**src/rtl/pasta_rej_sampler_if.sv**
```systemverilog
// Handshake bundle between the rejection sampler, its job controller,
// the Grain LFSR word source and the downstream element consumer.
// Both streams use a valid/ready-style handshake:
//   rnd_*  : rnd_req_o is a level request; the source answers with a
//            one-cycle rnd_valid_i pulse carrying rnd_data_i.
//   elem_* : a word moves on every cycle where elem_valid_o and
//            elem_ready_i are both high; elem_data_o holds steady while
//            elem_valid_o is high and elem_ready_i is low.
interface pasta_rej_sampler_if #(
    parameter int DATA_WIDTH = 32,
    parameter int ELEM_WIDTH = 17
);
    logic                  start_i;
    logic [15:0]           count_i;
    logic                  busy_o;
    logic                  done_o;
    logic                  rnd_req_o;
    logic                  rnd_valid_i;
    logic [DATA_WIDTH-1:0] rnd_data_i;
    logic                  elem_valid_o;
    logic                  elem_ready_i;
    logic [ELEM_WIDTH-1:0] elem_data_o;
    logic [15:0]           reject_cnt_o;

    // Sampler side
    modport slave (
        input  start_i, count_i, rnd_valid_i, rnd_data_i, elem_ready_i,
        output busy_o, done_o, rnd_req_o, elem_valid_o, elem_data_o, reject_cnt_o
    );

    // Controller / source / consumer side
    modport master (
        output start_i, count_i, rnd_valid_i, rnd_data_i, elem_ready_i,
        input  busy_o, done_o, rnd_req_o, elem_valid_o, elem_data_o, reject_cnt_o
    );
endinterface

```
**src/rtl/pasta_rej_sampler.sv**
```systemverilog
// Rejection sampler: converts raw LFSR words into uniform elements mod
// MODULUS (keep the low ELEM_WIDTH bits if below MODULUS, drop otherwise)
// and delivers exactly count_i accepted elements per job through a small
// output FIFO. Only one random word is ever requested at a time, and a
// request is raised only when the FIFO has room, so the FIFO cannot overflow.
module pasta_rej_sampler #(
    parameter int DATA_WIDTH = 32,
    parameter int ELEM_WIDTH = 17,
    parameter int MODULUS    = 65537,
    parameter int FIFO_DEPTH = 4
) (
    input  logic                 clk_i,
    input  logic                 rst_i,
    pasta_rej_sampler_if.slave   bus,
    output logic [1:0]           dbg_state_o
);
    localparam int PTR_W = $clog2(FIFO_DEPTH);
    localparam int OCC_W = PTR_W + 1;
    localparam logic [ELEM_WIDTH:0] MOD_V   = MODULUS[ELEM_WIDTH:0];
    localparam logic [OCC_W-1:0]    DEPTH_V = OCC_W'(FIFO_DEPTH);

    typedef enum logic [1:0] {
        S_IDLE  = 2'd0,
        S_RUN   = 2'd1,
        S_FLUSH = 2'd2
    } state_t;

    state_t                r_state;
    state_t                w_next_state;
    logic [15:0]           r_count;
    logic [15:0]           r_accepted;
    logic [15:0]           r_reject;
    logic                  r_req;
    logic                  r_done;
    logic [ELEM_WIDTH-1:0] r_mem [FIFO_DEPTH];
    logic [PTR_W-1:0]      r_wr_ptr;
    logic [PTR_W-1:0]      r_rd_ptr;
    logic [OCC_W-1:0]      r_occ;

    logic [ELEM_WIDTH-1:0] w_cand;
    logic                  w_sample;
    logic                  w_accept;
    logic                  w_reject;
    logic                  w_empty;
    logic                  w_pop;
    logic                  w_start_job;
    logic                  w_start_zero;
    logic                  w_unused_bits;

    // Upper word bits carry no information for the candidate.
    assign w_unused_bits = ^bus.rnd_data_i[DATA_WIDTH-1:ELEM_WIDTH];

    assign w_cand       = bus.rnd_data_i[ELEM_WIDTH-1:0];
    // A word counts only if it answers our outstanding request during RUN.
    assign w_sample     = bus.rnd_valid_i & r_req & (r_state == S_RUN);
    assign w_accept     = w_sample & ({1'b0, w_cand} < MOD_V);
    assign w_reject     = w_sample & ~({1'b0, w_cand} < MOD_V);
    assign w_empty      = (r_occ == '0);
    assign w_pop        = ~w_empty & bus.elem_ready_i;
    assign w_start_job  = (r_state == S_IDLE) & bus.start_i & (bus.count_i != 16'd0);
    assign w_start_zero = (r_state == S_IDLE) & bus.start_i & (bus.count_i == 16'd0);

    // State register
    always_ff @(posedge clk_i) begin
        if (rst_i) r_state <= S_IDLE;
        else       r_state <= w_next_state;
    end

    // Next-state logic: RUN ends on the push that completes the job,
    // FLUSH ends once the consumer has drained the FIFO.
    always_comb begin
        w_next_state = r_state;
        case (r_state)
            S_IDLE:  if (w_start_job) w_next_state = S_RUN;
            S_RUN:   if (w_accept && (r_accepted + 16'd1 == r_count)) w_next_state = S_FLUSH;
            S_FLUSH: if (w_empty) w_next_state = S_IDLE;
            default: w_next_state = S_IDLE;
        endcase
    end

    // Job counters: latch target on start, count accepts and saturating rejects.
    always_ff @(posedge clk_i) begin
        if (rst_i) begin
            r_count    <= 16'd0;
            r_accepted <= 16'd0;
            r_reject   <= 16'd0;
        end else if (w_start_job) begin
            r_count    <= bus.count_i;
            r_accepted <= 16'd0;
            r_reject   <= 16'd0;
        end else begin
            if (w_accept) r_accepted <= r_accepted + 16'd1;
            if (w_reject && (r_reject != 16'hFFFF)) r_reject <= r_reject + 16'd1;
        end
    end

    // Request: hold until answered, then at least one low cycle before re-arming.
    always_ff @(posedge clk_i) begin
        if (rst_i)      r_req <= 1'b0;
        else if (r_req) r_req <= ~bus.rnd_valid_i;
        else            r_req <= (r_state == S_RUN) && (r_accepted < r_count) && (r_occ < DEPTH_V);
    end

    // Done pulse, one cycle after the job ends (or after a zero-length start).
    always_ff @(posedge clk_i) begin
        if (rst_i) r_done <= 1'b0;
        else       r_done <= ((r_state == S_FLUSH) && w_empty) || w_start_zero;
    end

    // FIFO pointers and occupancy; push and pop in one cycle keep occupancy.
    always_ff @(posedge clk_i) begin
        if (rst_i) begin
            r_wr_ptr <= '0;
            r_rd_ptr <= '0;
            r_occ    <= '0;
        end else begin
            if (w_accept) r_wr_ptr <= r_wr_ptr + 1'b1;
            if (w_pop)    r_rd_ptr <= r_rd_ptr + 1'b1;
            case ({w_accept, w_pop})
                2'b10:   r_occ <= r_occ + 1'b1;
                2'b01:   r_occ <= r_occ - 1'b1;
                default: r_occ <= r_occ;
            endcase
        end
    end

    // FIFO storage; contents are don't-care until written.
    always_ff @(posedge clk_i) begin
        if (w_accept) r_mem[r_wr_ptr] <= w_cand;
    end

    assign bus.busy_o       = (r_state != S_IDLE);
    assign bus.done_o       = r_done;
    assign bus.rnd_req_o    = r_req;
    assign bus.elem_valid_o = ~w_empty;
    assign bus.elem_data_o  = w_empty ? '0 : r_mem[r_rd_ptr];
    assign bus.reject_cnt_o = r_reject;
    assign dbg_state_o      = r_state;
endmodule
```
**src/flat_wrapper.sv**
```systemverilog
// flat-port wrapper written by rule: the top's interface ports become plain ports
module pasta_rej_sampler_flat 
#(
    parameter int DATA_WIDTH = 32,
    parameter int ELEM_WIDTH = 17,
    parameter int MODULUS    = 65537,
    parameter int FIFO_DEPTH = 4
)
  (clk_i, rst_i, dbg_state_o, bus_start_i, bus_count_i, bus_rnd_valid_i, bus_rnd_data_i, bus_elem_ready_i, bus_busy_o, bus_done_o, bus_rnd_req_o, bus_elem_valid_o, bus_elem_data_o, bus_reject_cnt_o);
  pasta_rej_sampler_if #(.DATA_WIDTH(DATA_WIDTH), .ELEM_WIDTH(ELEM_WIDTH)) bus_i ();
  input  logic clk_i;
  input  logic rst_i;
  output logic [1:0] dbg_state_o;
  input wire logic [$bits(bus_i.start_i)-1:0] bus_start_i;
  input wire logic [$bits(bus_i.count_i)-1:0] bus_count_i;
  input wire logic [$bits(bus_i.rnd_valid_i)-1:0] bus_rnd_valid_i;
  input wire logic [$bits(bus_i.rnd_data_i)-1:0] bus_rnd_data_i;
  input wire logic [$bits(bus_i.elem_ready_i)-1:0] bus_elem_ready_i;
  output wire logic [$bits(bus_i.busy_o)-1:0] bus_busy_o;
  output wire logic [$bits(bus_i.done_o)-1:0] bus_done_o;
  output wire logic [$bits(bus_i.rnd_req_o)-1:0] bus_rnd_req_o;
  output wire logic [$bits(bus_i.elem_valid_o)-1:0] bus_elem_valid_o;
  output wire logic [$bits(bus_i.elem_data_o)-1:0] bus_elem_data_o;
  output wire logic [$bits(bus_i.reject_cnt_o)-1:0] bus_reject_cnt_o;
  assign bus_i.start_i = bus_start_i;
  assign bus_i.count_i = bus_count_i;
  assign bus_i.rnd_valid_i = bus_rnd_valid_i;
  assign bus_i.rnd_data_i = bus_rnd_data_i;
  assign bus_i.elem_ready_i = bus_elem_ready_i;
  assign bus_busy_o = bus_i.busy_o;
  assign bus_done_o = bus_i.done_o;
  assign bus_rnd_req_o = bus_i.rnd_req_o;
  assign bus_elem_valid_o = bus_i.elem_valid_o;
  assign bus_elem_data_o = bus_i.elem_data_o;
  assign bus_reject_cnt_o = bus_i.reject_cnt_o;
  pasta_rej_sampler #(.DATA_WIDTH(DATA_WIDTH), .ELEM_WIDTH(ELEM_WIDTH), .MODULUS(MODULUS), .FIFO_DEPTH(FIFO_DEPTH)) u_core (.clk_i(clk_i), .rst_i(rst_i), .bus(bus_i), .dbg_state_o(dbg_state_o));
endmodule
```
**config.mk**
```make
export PLATFORM = ihp-sg13g2
export DESIGN_NAME = pasta_rej_sampler_flat
export DESIGN_NICKNAME = d
export VERILOG_FILES = /design/src/rtl/pasta_rej_sampler_if.sv /design/src/rtl/pasta_rej_sampler.sv /design/src/flat_wrapper.sv
export SDC_FILE = /design/constraint.sdc
export NUM_CORES = 1
export LEC_CHECK = 0
export BUFFER_PORTS_ARGS = -buffer_cell sg13g2_buf_4
export CAP_MARGIN = 5
export CORE_MARGIN = 30
export CORE_UTILIZATION = 40
export CTS_BUF_LIST = sg13g2_buf_8
export DETAILED_ROUTE_END_ITERATION = 16
export PLACE_DENSITY = 0.69
export SLEW_MARGIN = 20
export SYNTH_ARGS = -nofsm -noshare
export SYNTH_HDL_FRONTEND = slang
export SYNTH_SLANG_ARGS = --single-unit
```
**constraint.sdc**
```tcl
create_clock -name clk_i -period 1.75 [get_ports clk_i]
set_input_delay 0.525 -clock clk_i [delete_from_list [all_inputs] [get_ports clk_i]]
set_output_delay 0.525 -clock clk_i [all_outputs]
set_load 0.01 [all_outputs]
```
Yosys cells after proc, flatten, opt, wreduce, memory -nomap -nowiden
Memories as Yosys holds them, arrays and structs flattened. A register that Yosys moved wholly into a read port is not among the register bits.
Index checks and enable logic that the tools add are counted.

cells by class
  add/subtract/negate cells = 6
  order comparisons = 3
  equality and inequality tests = 9
  muxes and demuxes = 11
  bitwise operators = 11
  reduce and logical (&&, ||, !) cells = 14

operators with widths
  kind                                                                      count
  16-bit by 1-bit adder with 16-bit output (second input constant)          2
  17-bit less-than comparator (second input constant)                       1
  17-bit 2-to-1 mux                                                         1
  16-bit == test                                                            1
  16-bit logical NOT                                                        1
  16-bit less-than comparator                                               1
  16-bit inequality test (second input constant)                            1
  16-bit nonzero test                                                       1
  2-bit 2-to-1 mux                                                          5
  1-bit AND                                                                 8
  2-bit one-hot mux with 3 select lines                                     1
  3-bit one-hot mux with 2 select lines                                     1
  1-bit logical AND                                                         5
  2-bit by 1-bit adder with 2-bit output (second input constant)            2
  2-bit by 1-bit == test with 1-bit output (second input constant)          2
  2-bit == test (second input constant)                                     2
  2-bit by 1-bit inequality test with 1-bit output (second input constant)  2
  2-bit nonzero test                                                        2
  3-bit by 1-bit adder with 3-bit output (second input constant)            1
  3-bit logical NOT                                                         1
  3-bit less-than comparator (second input constant)                        1
  1-bit 2-to-1 mux                                                          3
  1-bit NOT                                                                 3
  3-bit AND reduction                                                       1
  other kinds (5)                                                           5

storage, ports and cells
  bits in registers = 59
  memory bits (writable) = 68
  bits of input ports = 53
  output and inout port bits = 39
  logic and storage cells = 64
  memories = 1

memory list
  name          depth  bits a word  rd ports  clocked after Yosys merged registers in  wr ports  RTL line                 text
  u_core.r_mem  4      17           1         1                                        1         pasta_rej_sampler.sv:35  logic [ELEM_WIDTH-1:0] r_mem [FIFO_DEPTH];

Longest topological paths before layout
Gate-level depths: netlist (run 1).

  depth after elaboration = 6
  depth in mapped cells = 10
  gate-level depth less buffers = 7

Worst setup path after synthesis (run 1)
OpenSTA, ideal clock, no wires.

  path kind = input to register
  start point = input port bus_rnd_data_i[15]
  end point = register u_core.r_state[0] (netlist: u_core.dbg_state_o[0])
  setup time = 0.119 ns
  data arrival time = 1.628 ns
  data required time = 1.631 ns
  slack = 0.003 ns
  stages on the path = 8
  path buffers = 1
  cells stage by stage = nor4_2 -> nand4_1 -> a21oi_2 -> buf_8 -> nand4_1 -> nor4_2 -> nand4_1 -> a21o_1

on the way
  longest elaborated chain between the ends = 5

RTL lines
  item                                    RTL line                 text
  start: declaration                      flat_wrapper.sv:17       input wire logic [$bits(bus_i.rnd_data_i)-1:0] bus_rnd_data_i;
  17-bit less-than comparator             pasta_rej_sampler.sv:56  assign w_accept = w_sample & ({1'b0, w_cand} < MOD_V);
  1-bit AND                               pasta_rej_sampler.sv:56
  1-bit logical AND                       pasta_rej_sampler.sv:75  S_RUN: if (w_accept && (r_accepted + 16'd1 == r_count)) w_next_state = S_FLUSH;
  2-bit inequality test (no source line)  n/a
  3-bit AND reduction (no source line)    n/a
  end signal: assignment                  pasta_rej_sampler.sv:66  else r_state <= w_next_state;
  end: declaration                        pasta_rej_sampler.sv:28  state_t r_state;

Every way passes these cells.
A chain may end at the register's enable or synchronous reset.

==> parameters.txt, run 1 <==
Parameter                              Value

Clock network
  H-tree Lvls ... 5
  CTS buffer count ... slightly below 50
  Maximum clock path buffer count ... 3
  Cell at the root of the clock tree ... sg13g2_buf_8
  Quantity of hold-fixing buffers added after cts ... 0
  Number of clock sinks ... 129
  Clock latency on the worst-skew pair ... 0.30 ns
  Clock slew at the register clock pins of the worst setup and hold paths ... 0.02 ns
  CTS tree ... done

Routing
  DRC violation count after routing ... 0
  Total wirelength of the detailed-routed design ... 23300 µm
  Post-route antenna net violation count ... 0
  Routed WL per cell ... between 20 and 25 µm
  Metal2 WL ... 13400 µm
  Vias after detailed routing ... 4999
  Sum of Metal3 wire segment lengths after detailed routing ... roughly 10000 µm
  Detailed-routed wire length on Metal4 ... 167 µm
  Detailed-route vias per instance ... 5.36
  Number of iterations in the first detailed-routing pass ... 6
  Number of design-rule violations left by the first detailed-router iteration ... 175

Timing
  Peak Freq ... 0.593 GHz
  Slew Limit Fails ... 0
  Minimum clock period after layout ... 1.69 ns
  Final cycle utilization of the critical path ... 96.3%
  Max-fanout violation count ... 1
  Final worst clock skew ... 0.0112 ns
  Worst-case headroom to the max-slew limit ... 86.0%
  Worst-case setup margin in the final layout ... 0.0650 ns
  Smallest hold slack ... 0.313 ns
  # setup viols final ... 0
  Sum Neg Setup Slack ... 0 ns
  Least-Margin Pin Slew ... around 0.35 ns
  Final Hold Viols ... 0
  Setup repair after global routing missed its margin ... true

Critical path
  CP Launch Type ... register
  Worst Path Arrival ... 1.16 ns
  FF-to-FF End ... u_core.dbg_state_o[0]$_SDFFE_PP0P_
  Internal reg-to-reg setup slack ... 0.10 ns
  Worst Path Required ... 1.22 ns
  Worst-case reg-to-reg path depth ... 8
  FF-to-FF Start ... u_core.r_accepted[0]$_SDFFE_PP0P_
  Critical path endpoint category ... primary output
  Kind of critical path ... reg -> out
  CP max FO ... 6

Global routing
  Number of global-route vias before repair ... 5349
  Number of antenna violations at the first check in global routing ... 0
  Total congestion overflow ... 0
  Wire length of the first global-routing pass ... between 30000 and 40000 µm
  Overall routing resource usage ... roughly 5.7%
  Maximum number of pins on one net before global-route repair ... 17

Floorplanning
  Die outline area ... 0.0555 mm²
  Number of tap cells inserted ... 0
  Count of pins on the block boundary ... 92
  Initial core utilization ... just over 40%
  Die X ... 236 µm
  Die H ... 236 µm
  Placeable core region ... 0.0305 mm²
  Num rows ... 46

Synthesis
  Sequential element share of the synthesized area ... 51.2%
  Avg Synthesized Cell Area ... 19.5 µm²
  Synth unique cells ... 36
  Top area cells in the synthesized netlist ... sg13g2_dfrbpq_1 (51%), sg13g2_mux2_1 (9.4%), sg13g2_mux4_1 (5.2%)
  Portion of synthesized cell area occupied by the leading cell type ... 51.2%
  Post-synthesis instance total ... 632
  Warnings from Yosys ... 1
  Cell type with the largest total area after synthesis ... sg13g2_dfrbpq_1
  Syn Std Cell Area ... 0.0123 mm²
  Flip-flop and latch count after synthesis ... 129
  Top FF cell, synth ... sg13g2_dfrbpq_1

Hold path
  Min-Delay Path Class ... reg -> reg
  Worst hold path stage count ... 1
  Worst hold path startpoint ... u_core.r_mem[3][12]$_DFFE_PP_
  Hold-critical path endpoint ... u_core.r_mem[3][12]$_DFFE_PP_

Placement
  Number of buffers inserted by port buffering ... 76
  Minimum setup slack after placement ... -0.372 ns
  Placer's final routability congestion estimate ... about 0.50
  Detail Placement HPWL ... 18100 µm
  Placed insts ... around 900
  Cell Area, Placed ... 0.0147 mm²

Finish
  Area grow syn2layout ... 29.7%
  Final standard cell count with taps included and fillers excluded ... 933
  Number of fillers in the final layout ... 1702
  Leading cell types in the layout, fill and taps excluded ... sg13g2_dfrbpq_1 (129), sg13g2_tiehi (129), sg13g2_buf_4 (86), sg13g2_mux2_1 (64), sg13g2_buf_1 (61)
  Util after Layout ... 52.6%
  Number of antenna diodes ... 0
  Final std cell area, no fill ... 0.0160 mm²
  NumNets Final ... 987
  Proportion of layout cells with a drive suffix above 1 ... 18.4%

Pwr
  Overall power after layout ... 7.78 mW
  Combinational fraction of design power ... between 6 and 7%
  Power spent charging and discharging nets ... 1.25 mW
  Clock share of power ... around 39%
  Relative contribution of sequential cells to total power ... 54.7%
  Switching power share of the total ... between 15 and 20%
  Areal power density over the cells ... a little under 500 mW/mm²
  Leakage ... between 1000 and 1500 nW
  Largest voltage drop on the vdd net ... 10600 µV
  Cell-internal power ... 6.53 mW

Flow run
  Total of max-cap violations ... 0

Outcome
  Run status ... finished, violations left
  Failing checks ... fanout limit
logic make-up (layout without fill, tap and decap cells):
kind of cell    after synthesis  count (layout)  synth area share [%]
buf+inv                      59             232                  4.51
other cells                   1             129                0.0588
compound gates               58              58                  4.73
flops                       129             129                  51.2
mux                          86              86                  15.5
xor+xnor                     50              50                  5.88
simple gates                249             249                  18.2
registers in the layout, summed over array words and instances, names as in the netlist, named ones only:
name,count
u_core.bus.done_o,1
u_core.bus.reject_cnt_o,16
u_core.bus.rnd_req_o,1
u_core.dbg_state_o,2
u_core.r_accepted,16
u_core.r_count,16
u_core.r_mem,68
u_core.r_occ,3
u_core.r_rd_ptr,2
u_core.r_wr_ptr,2
power by group through the flow:
stage | logic, mW | clock network, mW | registers (mW)
final | 0.494 | 3.03 | 4.25
after global routing | 0.544 | 3.21 | 4.26
after CTS | 0.489 | 3.07 | 4.25
after detailed placement | 0.485 | 0 | 4.28
after global placement | 0.480 | 0 | 4.28
after floorplan | 0.324 | 0 | 4.26
final cells by class:
type                       count  area [µm²]  share of cell area (%)
inverter                      15        83.5                   0.521
sequential                   129        6320                    39.5
clock inverter                 1        5.44                  0.0340
timing repair buffer         167        2040                    12.7
multi-input combinational    443        5480                    34.2
clock buffer                  49        1160                    7.22
tie                          129         936                    5.85
synth_stat cells, types with 9 or more instances:
| cell | count |
|---|---|
| sg13g2_nor2b_1 | 14 |
| sg13g2_dfrbpq_1 | 129 |
| sg13g2_xnor2_1 | 23 |
| sg13g2_mux2_1 | 64 |
| sg13g2_mux4_1 | 17 |
| sg13g2_nand2b_1 | 19 |
| sg13g2_o21ai_1 | 14 |
| sg13g2_a21oi_1 | 30 |
| sg13g2_buf_1 | 24 |
| sg13g2_nor4_1 | 9 |
| sg13g2_nand3_1 | 20 |
| sg13g2_and2_1 | 24 |
| sg13g2_inv_1 | 15 |
| sg13g2_nor2_1 | 54 |
| sg13g2_xor2_1 | 27 |
| sg13g2_nand2_1 | 54 |
| sg13g2_nand4_1 | 17 |
| sg13g2_nor3_1 | 13 |
per-layer routing:
metal	up-vias	share of wire (%)	GRT usage [%]
Metal1	2788	-	-
Metal2	2175	57	14.5
Metal3	36	42	8.80
Metal4	0	0.72	0
Metal5	-	0	0
worst max-delay path by stage:
| stage | from | to | slack, ns | cells past startpoint |
|---|---|---|---|---|
| final | register | bus_elem_data_o[5] | 0.06 | 4 |
| after global routing | bus_rnd_data_i[15] | u_core.dbg_state_o[0]$_SDFFE_PP0P_ | -0.04 | 10 |
| after floorplan | bus_rnd_data_i[15] | u_core.dbg_state_o[0]$_SDFFE_PP0P_ | 0.003 | 8 |
| after global placement | bus_rnd_data_i[15] | u_core.dbg_state_o[0]$_SDFFE_PP0P_ | -0.39 | 9 |
| after CTS | u_core.r_occ[0]$_SDFFE_PP0P_ | bus_elem_data_o[11] | 0.002 | 5 |
| after detailed placement | bus_rnd_data_i[15] | u_core.dbg_state_o[0]$_SDFFE_PP0P_ | -0.37 | 9 |
critical path: stages (launching register included):
cell and delay [ns]:
sg13g2_dfrbpq_1 0.27, sg13g2_buf_1 0.24, sg13g2_mux4_1 0.19, sg13g2_and2_1 0.09, sg13g2_buf_4 0.08
repair_timing:
action	4_1_cts	5_1_grt
resized for setup	4	8
hold endpoints to repair	0	0
endpoints found under the setup margin	30	45
setup buffers	3	1
pin swaps	1	3
No activity file was read; power rests on OpenSTA's default activity.
==> run 2: changes to the inputs <==
--- a/config.mk
+++ b/config.mk
@@ -7,11 +7,13 @@
 export LEC_CHECK = 0
 export BUFFER_PORTS_ARGS = -buffer_cell sg13g2_buf_4
 export CAP_MARGIN = 5
+export CELL_PAD_IN_SITES_DETAIL_PLACEMENT = 1
+export CELL_PAD_IN_SITES_GLOBAL_PLACEMENT = 1
 export CORE_MARGIN = 30
 export CORE_UTILIZATION = 40
 export CTS_BUF_LIST = sg13g2_buf_8
 export DETAILED_ROUTE_END_ITERATION = 16
-export PLACE_DENSITY = 0.69
+export PLACE_DENSITY = 0.8
 export SLEW_MARGIN = 20
 export SYNTH_ARGS = -nofsm -noshare
 export SYNTH_HDL_FRONTEND = slang
==> run 2 against run 1 <==
The run still ends with fanout limit unresolved. Non-clock buffer count is 7 higher. Worst setup slack better by 0.017 ns. Global-route usage is 0.56 points higher. Hold slack hardly changed. Maximum frequency is 1.0% higher. Count of clock-buffer cells in the layout stayed put. Utilization is 0.14 points lower. Wire length is 8.5% higher. Flip-flop and latch count stayed put. Power hardly changed. Sequential share of layout area is 0.13 points higher. Critical path type unchanged. Largest power group unchanged.
==> parameters.txt, run 2 (synthesized netlist as in run 1, its figures left out) <==
Parameter                              Value

Timing
  Final Hold Viols ... 0 (unchanged)
  Slew Limit Fails ... 0 (unchanged)
  Final worst clock skew ... 0.00794 ns (-0.00324 ns)
  Least-Margin Pin Slew ... 0.341 ns (-0.0114 ns)
  Peak Freq ... 0.600 GHz (+1.0%)
  Minimum clock period after layout ... 1.67 ns (-0.0175 ns)
  Setup repair after global routing missed its margin ... true
  Max-fanout violation count ... 1 (unchanged)
  # setup viols final ... 0 (unchanged)
  Final cycle utilization of the critical path ... 95.3% (-1.0 points)
  Worst-case headroom to the max-slew limit ... 86.4% (+0.45 points)

Critical path
  CP max FO ... 5 (-1)
  Cell chain of the critical path ... buf_2 -> mux4_1 -> and2_1 -> buf_4
  Kind of critical path ... reg -> out
  Worst Path Required ... 1.22 ns (about the same)
  Internal reg-to-reg setup slack ... 0.16 ns (+0.06 ns)
  Worst path slowest cell ... sg13g2_dfrbpq_2
  Cell family with the largest share of critical-path delay ... buffers and inverters
  Longest individual stage delay on the worst path ... 0.25 ns (-0.02 ns)
  Critical path buffers and inverters ... 2 (unchanged)
  Worst Path Arrival ... 1.14 ns (-0.02 ns)
  CP Launch Type ... register
  Critical path endpoint category ... primary output

Clock network
  Quantity of hold-fixing buffers added after cts ... 0 (unchanged)
  H-tree Lvls ... 5 (unchanged)
  Clock latency on the worst-skew pair ... 0.30 ns (about the same)
  Cell at the root of the clock tree ... sg13g2_buf_8
  Clock slew at the register clock pins of the worst setup and hold paths ... 0.02 ns (about the same)
  Maximum clock path buffer count ... 3 (unchanged)
  CTS buffer count ... 49 (unchanged)
  Number of clock sinks ... 129 (unchanged)
  CTS tree ... done

Placement
  Placer's final routability congestion estimate ... 0.500 (about the same)
  Placed insts ... 886 (+0.80%)
  Cell Area, Placed ... 0.0148 mm² (+0.12%)
  Number of buffers inserted by port buffering ... 76 (unchanged)
  Detail Placement HPWL ... 19600 µm (+7.9%)

Routing
  Sum of Metal3 wire segment lengths after detailed routing ... 10100 µm (+3.5%)
  Post-route antenna net violation count ... 0 (unchanged)
  Total wirelength of the detailed-routed design ... 25300 µm (+8.5%)
  DRC violation count after routing ... 0 (unchanged)
  Routed WL per cell ... 26.9 µm (+7.7%)
  Vias after detailed routing ... 5116 (+2.3%)
  Number of design-rule violations left by the first detailed-router iteration ... 154 (-12%)
  Metal2 WL ... 15000 µm (+12%)
  Number of iterations in the first detailed-routing pass ... 4 (-2)
  Detailed-route vias per instance ... 5.44 (+1.6%)
  Detailed-routed wire length on Metal4 ... 166 µm (-0.60%)

Pwr
  Overall power after layout ... 7.78 mW (about the same)
  Clock share of power ... 38.9% (about the same)
  Combinational fraction of design power ... 6.4% (about the same)
  Leakage ... 921 nW (-8.2%)
  Areal power density over the cells ... 487 mW/mm² (+0.29%)
  Power spent charging and discharging nets ... 1.26 mW (+0.68%)
  Switching power share of the total ... 16.2% (+0.10 points)
  Relative contribution of sequential cells to total power ... 54.7% (about the same)
  Largest voltage drop on the vdd net ... 9670 µV (-8.5%)
  Cell-internal power ... 6.52 mW (about the same)

Finish
  Area grow syn2layout ... 29.4%
  Leading cell types in the layout, fill and taps excluded ... sg13g2_tiehi (129), sg13g2_dfrbpq_1 (127), sg13g2_buf_4 (88), sg13g2_buf_1 (71), sg13g2_mux2_1 (64)
  Final standard cell count with taps included and fillers excluded ... 940 (+0.75%)
  Proportion of layout cells with a drive suffix above 1 ... 18.1% (-0.35 points)
  NumNets Final ... 994 (+0.71%)
  Final std cell area, no fill ... 0.0160 mm² (-0.26%)
  Commonest non-fill, non-tap cell in the layout ... sg13g2_tiehi
  Number of flip-flops under the largest register name ... 68 (unchanged)
  Biggest register ... u_core.r_mem
  Number of antenna diodes ... 0 (unchanged)

Floorplanning
  Die outline area ... 0.0555 mm² (unchanged)
  Count of pins on the block boundary ... 92 (unchanged)
  Number of tap cells inserted ... 0 (unchanged)
  Num rows ... 46 (unchanged)
  Initial core utilization ... 40.5% (unchanged)
  Die H ... 236 µm (unchanged)
  Placeable core region ... 0.0305 mm² (unchanged)
  Die X ... 236 µm (unchanged)

Flow run
  Total of max-cap violations ... 0 (unchanged)

Global routing
  Number of global-route vias before repair ... 5626 (+5.2%)
  Number of antenna violations at the first check in global routing ... 0 (unchanged)
  Total congestion overflow ... 0 (unchanged)
  Wire length of the first global-routing pass ... 39100 µm (+9.3%)
  Overall routing resource usage ... 6.23% (+0.56 points)
  Maximum number of pins on one net before global-route repair ... 17 (unchanged)

Outcome
  Run status ... finished, violations left
  Failing checks ... fanout limit

Hold path
  Min-Delay Path Class ... reg -> reg
## run 2: path summary, 6_finish.rpt
path / from / end / depth (start not counted)
worst max-delay path: register / bus_elem_data_o[3] / 4
worst min-delay path: u_core.r_mem[1][4]$_DFFE_PP_ / u_core.r_mem[1][4]$_DFFE_PP_ / 1
worst max register to register: u_core.r_accepted[5]$_SDFFE_PP0P_ / u_core.dbg_state_o[0]$_SDFFE_PP0P_ / 7
worst min register to register: u_core.r_mem[1][4]$_DFFE_PP_ / u_core.r_mem[1][4]$_DFFE_PP_ / 1
## run 2: what timing repair did
| item | in CTS | in global routing |
|---|---|---|
| setup buffers | 0 | 4 |
| endpoints found under the hold margin | 0 | 0 |
| endpoints found under the setup margin | 16 | 25 |
| gates cloned | 0 | 0 |
| resized for setup | 2 | 4 |
| pin swaps | 0 | 1 |
## run 2: final cells by class
| cell class | count | area (µm²) |
|---|---|---|
| sequential | 129 | 6320 |
| multi-input combinational | 443 | 5470 |
| clock inverter | 1 | 5.44 |
| inverter | 15 | 83.5 |
| clock buffer | 49 | 1160 |
| timing repair buffer | 174 | 2000 |
| fill | 1986 | 14500 |
| tie | 129 | 936 |
## run 2: metal layers
layer / part of all wire [%] / GRT usage [%] / vias up
Metal1: - / - / 2808
Metal2: 59 / 16.9 / 2274
Metal5: 0.067 / 0 / -
Metal4: 0.66 / 0 / 2
Metal3: 40 / 8.92 / 32
## run 2: power groups by stage
stage	sequential (mW)	clock, mW	combinational [mW]
2_1_floorplan	4.26	0	0.324
3_3_place_gp	4.28	0	0.479
5_1_grt	4.27	3.23	0.544
4_1_cts	4.26	3.07	0.494
3_5_place_dp	4.29	0	0.487
6_report	4.26	3.03	0.496
## run 2: per-stage QoR
step	hold WS, ns	setup WS [ns]	utilization [%]	TNS [ns]
finish	0.313	0.0825	52.4	0
floorplan	0.297	0.00326	-	0
global route	0.320	-0.00866	52.4	-0.00866
global placement	0.308	-0.193	48.4	-10.09
detailed placement	0.309	-0.260	48.5	-14.51
CTS	0.319	0.0111	52.3	0
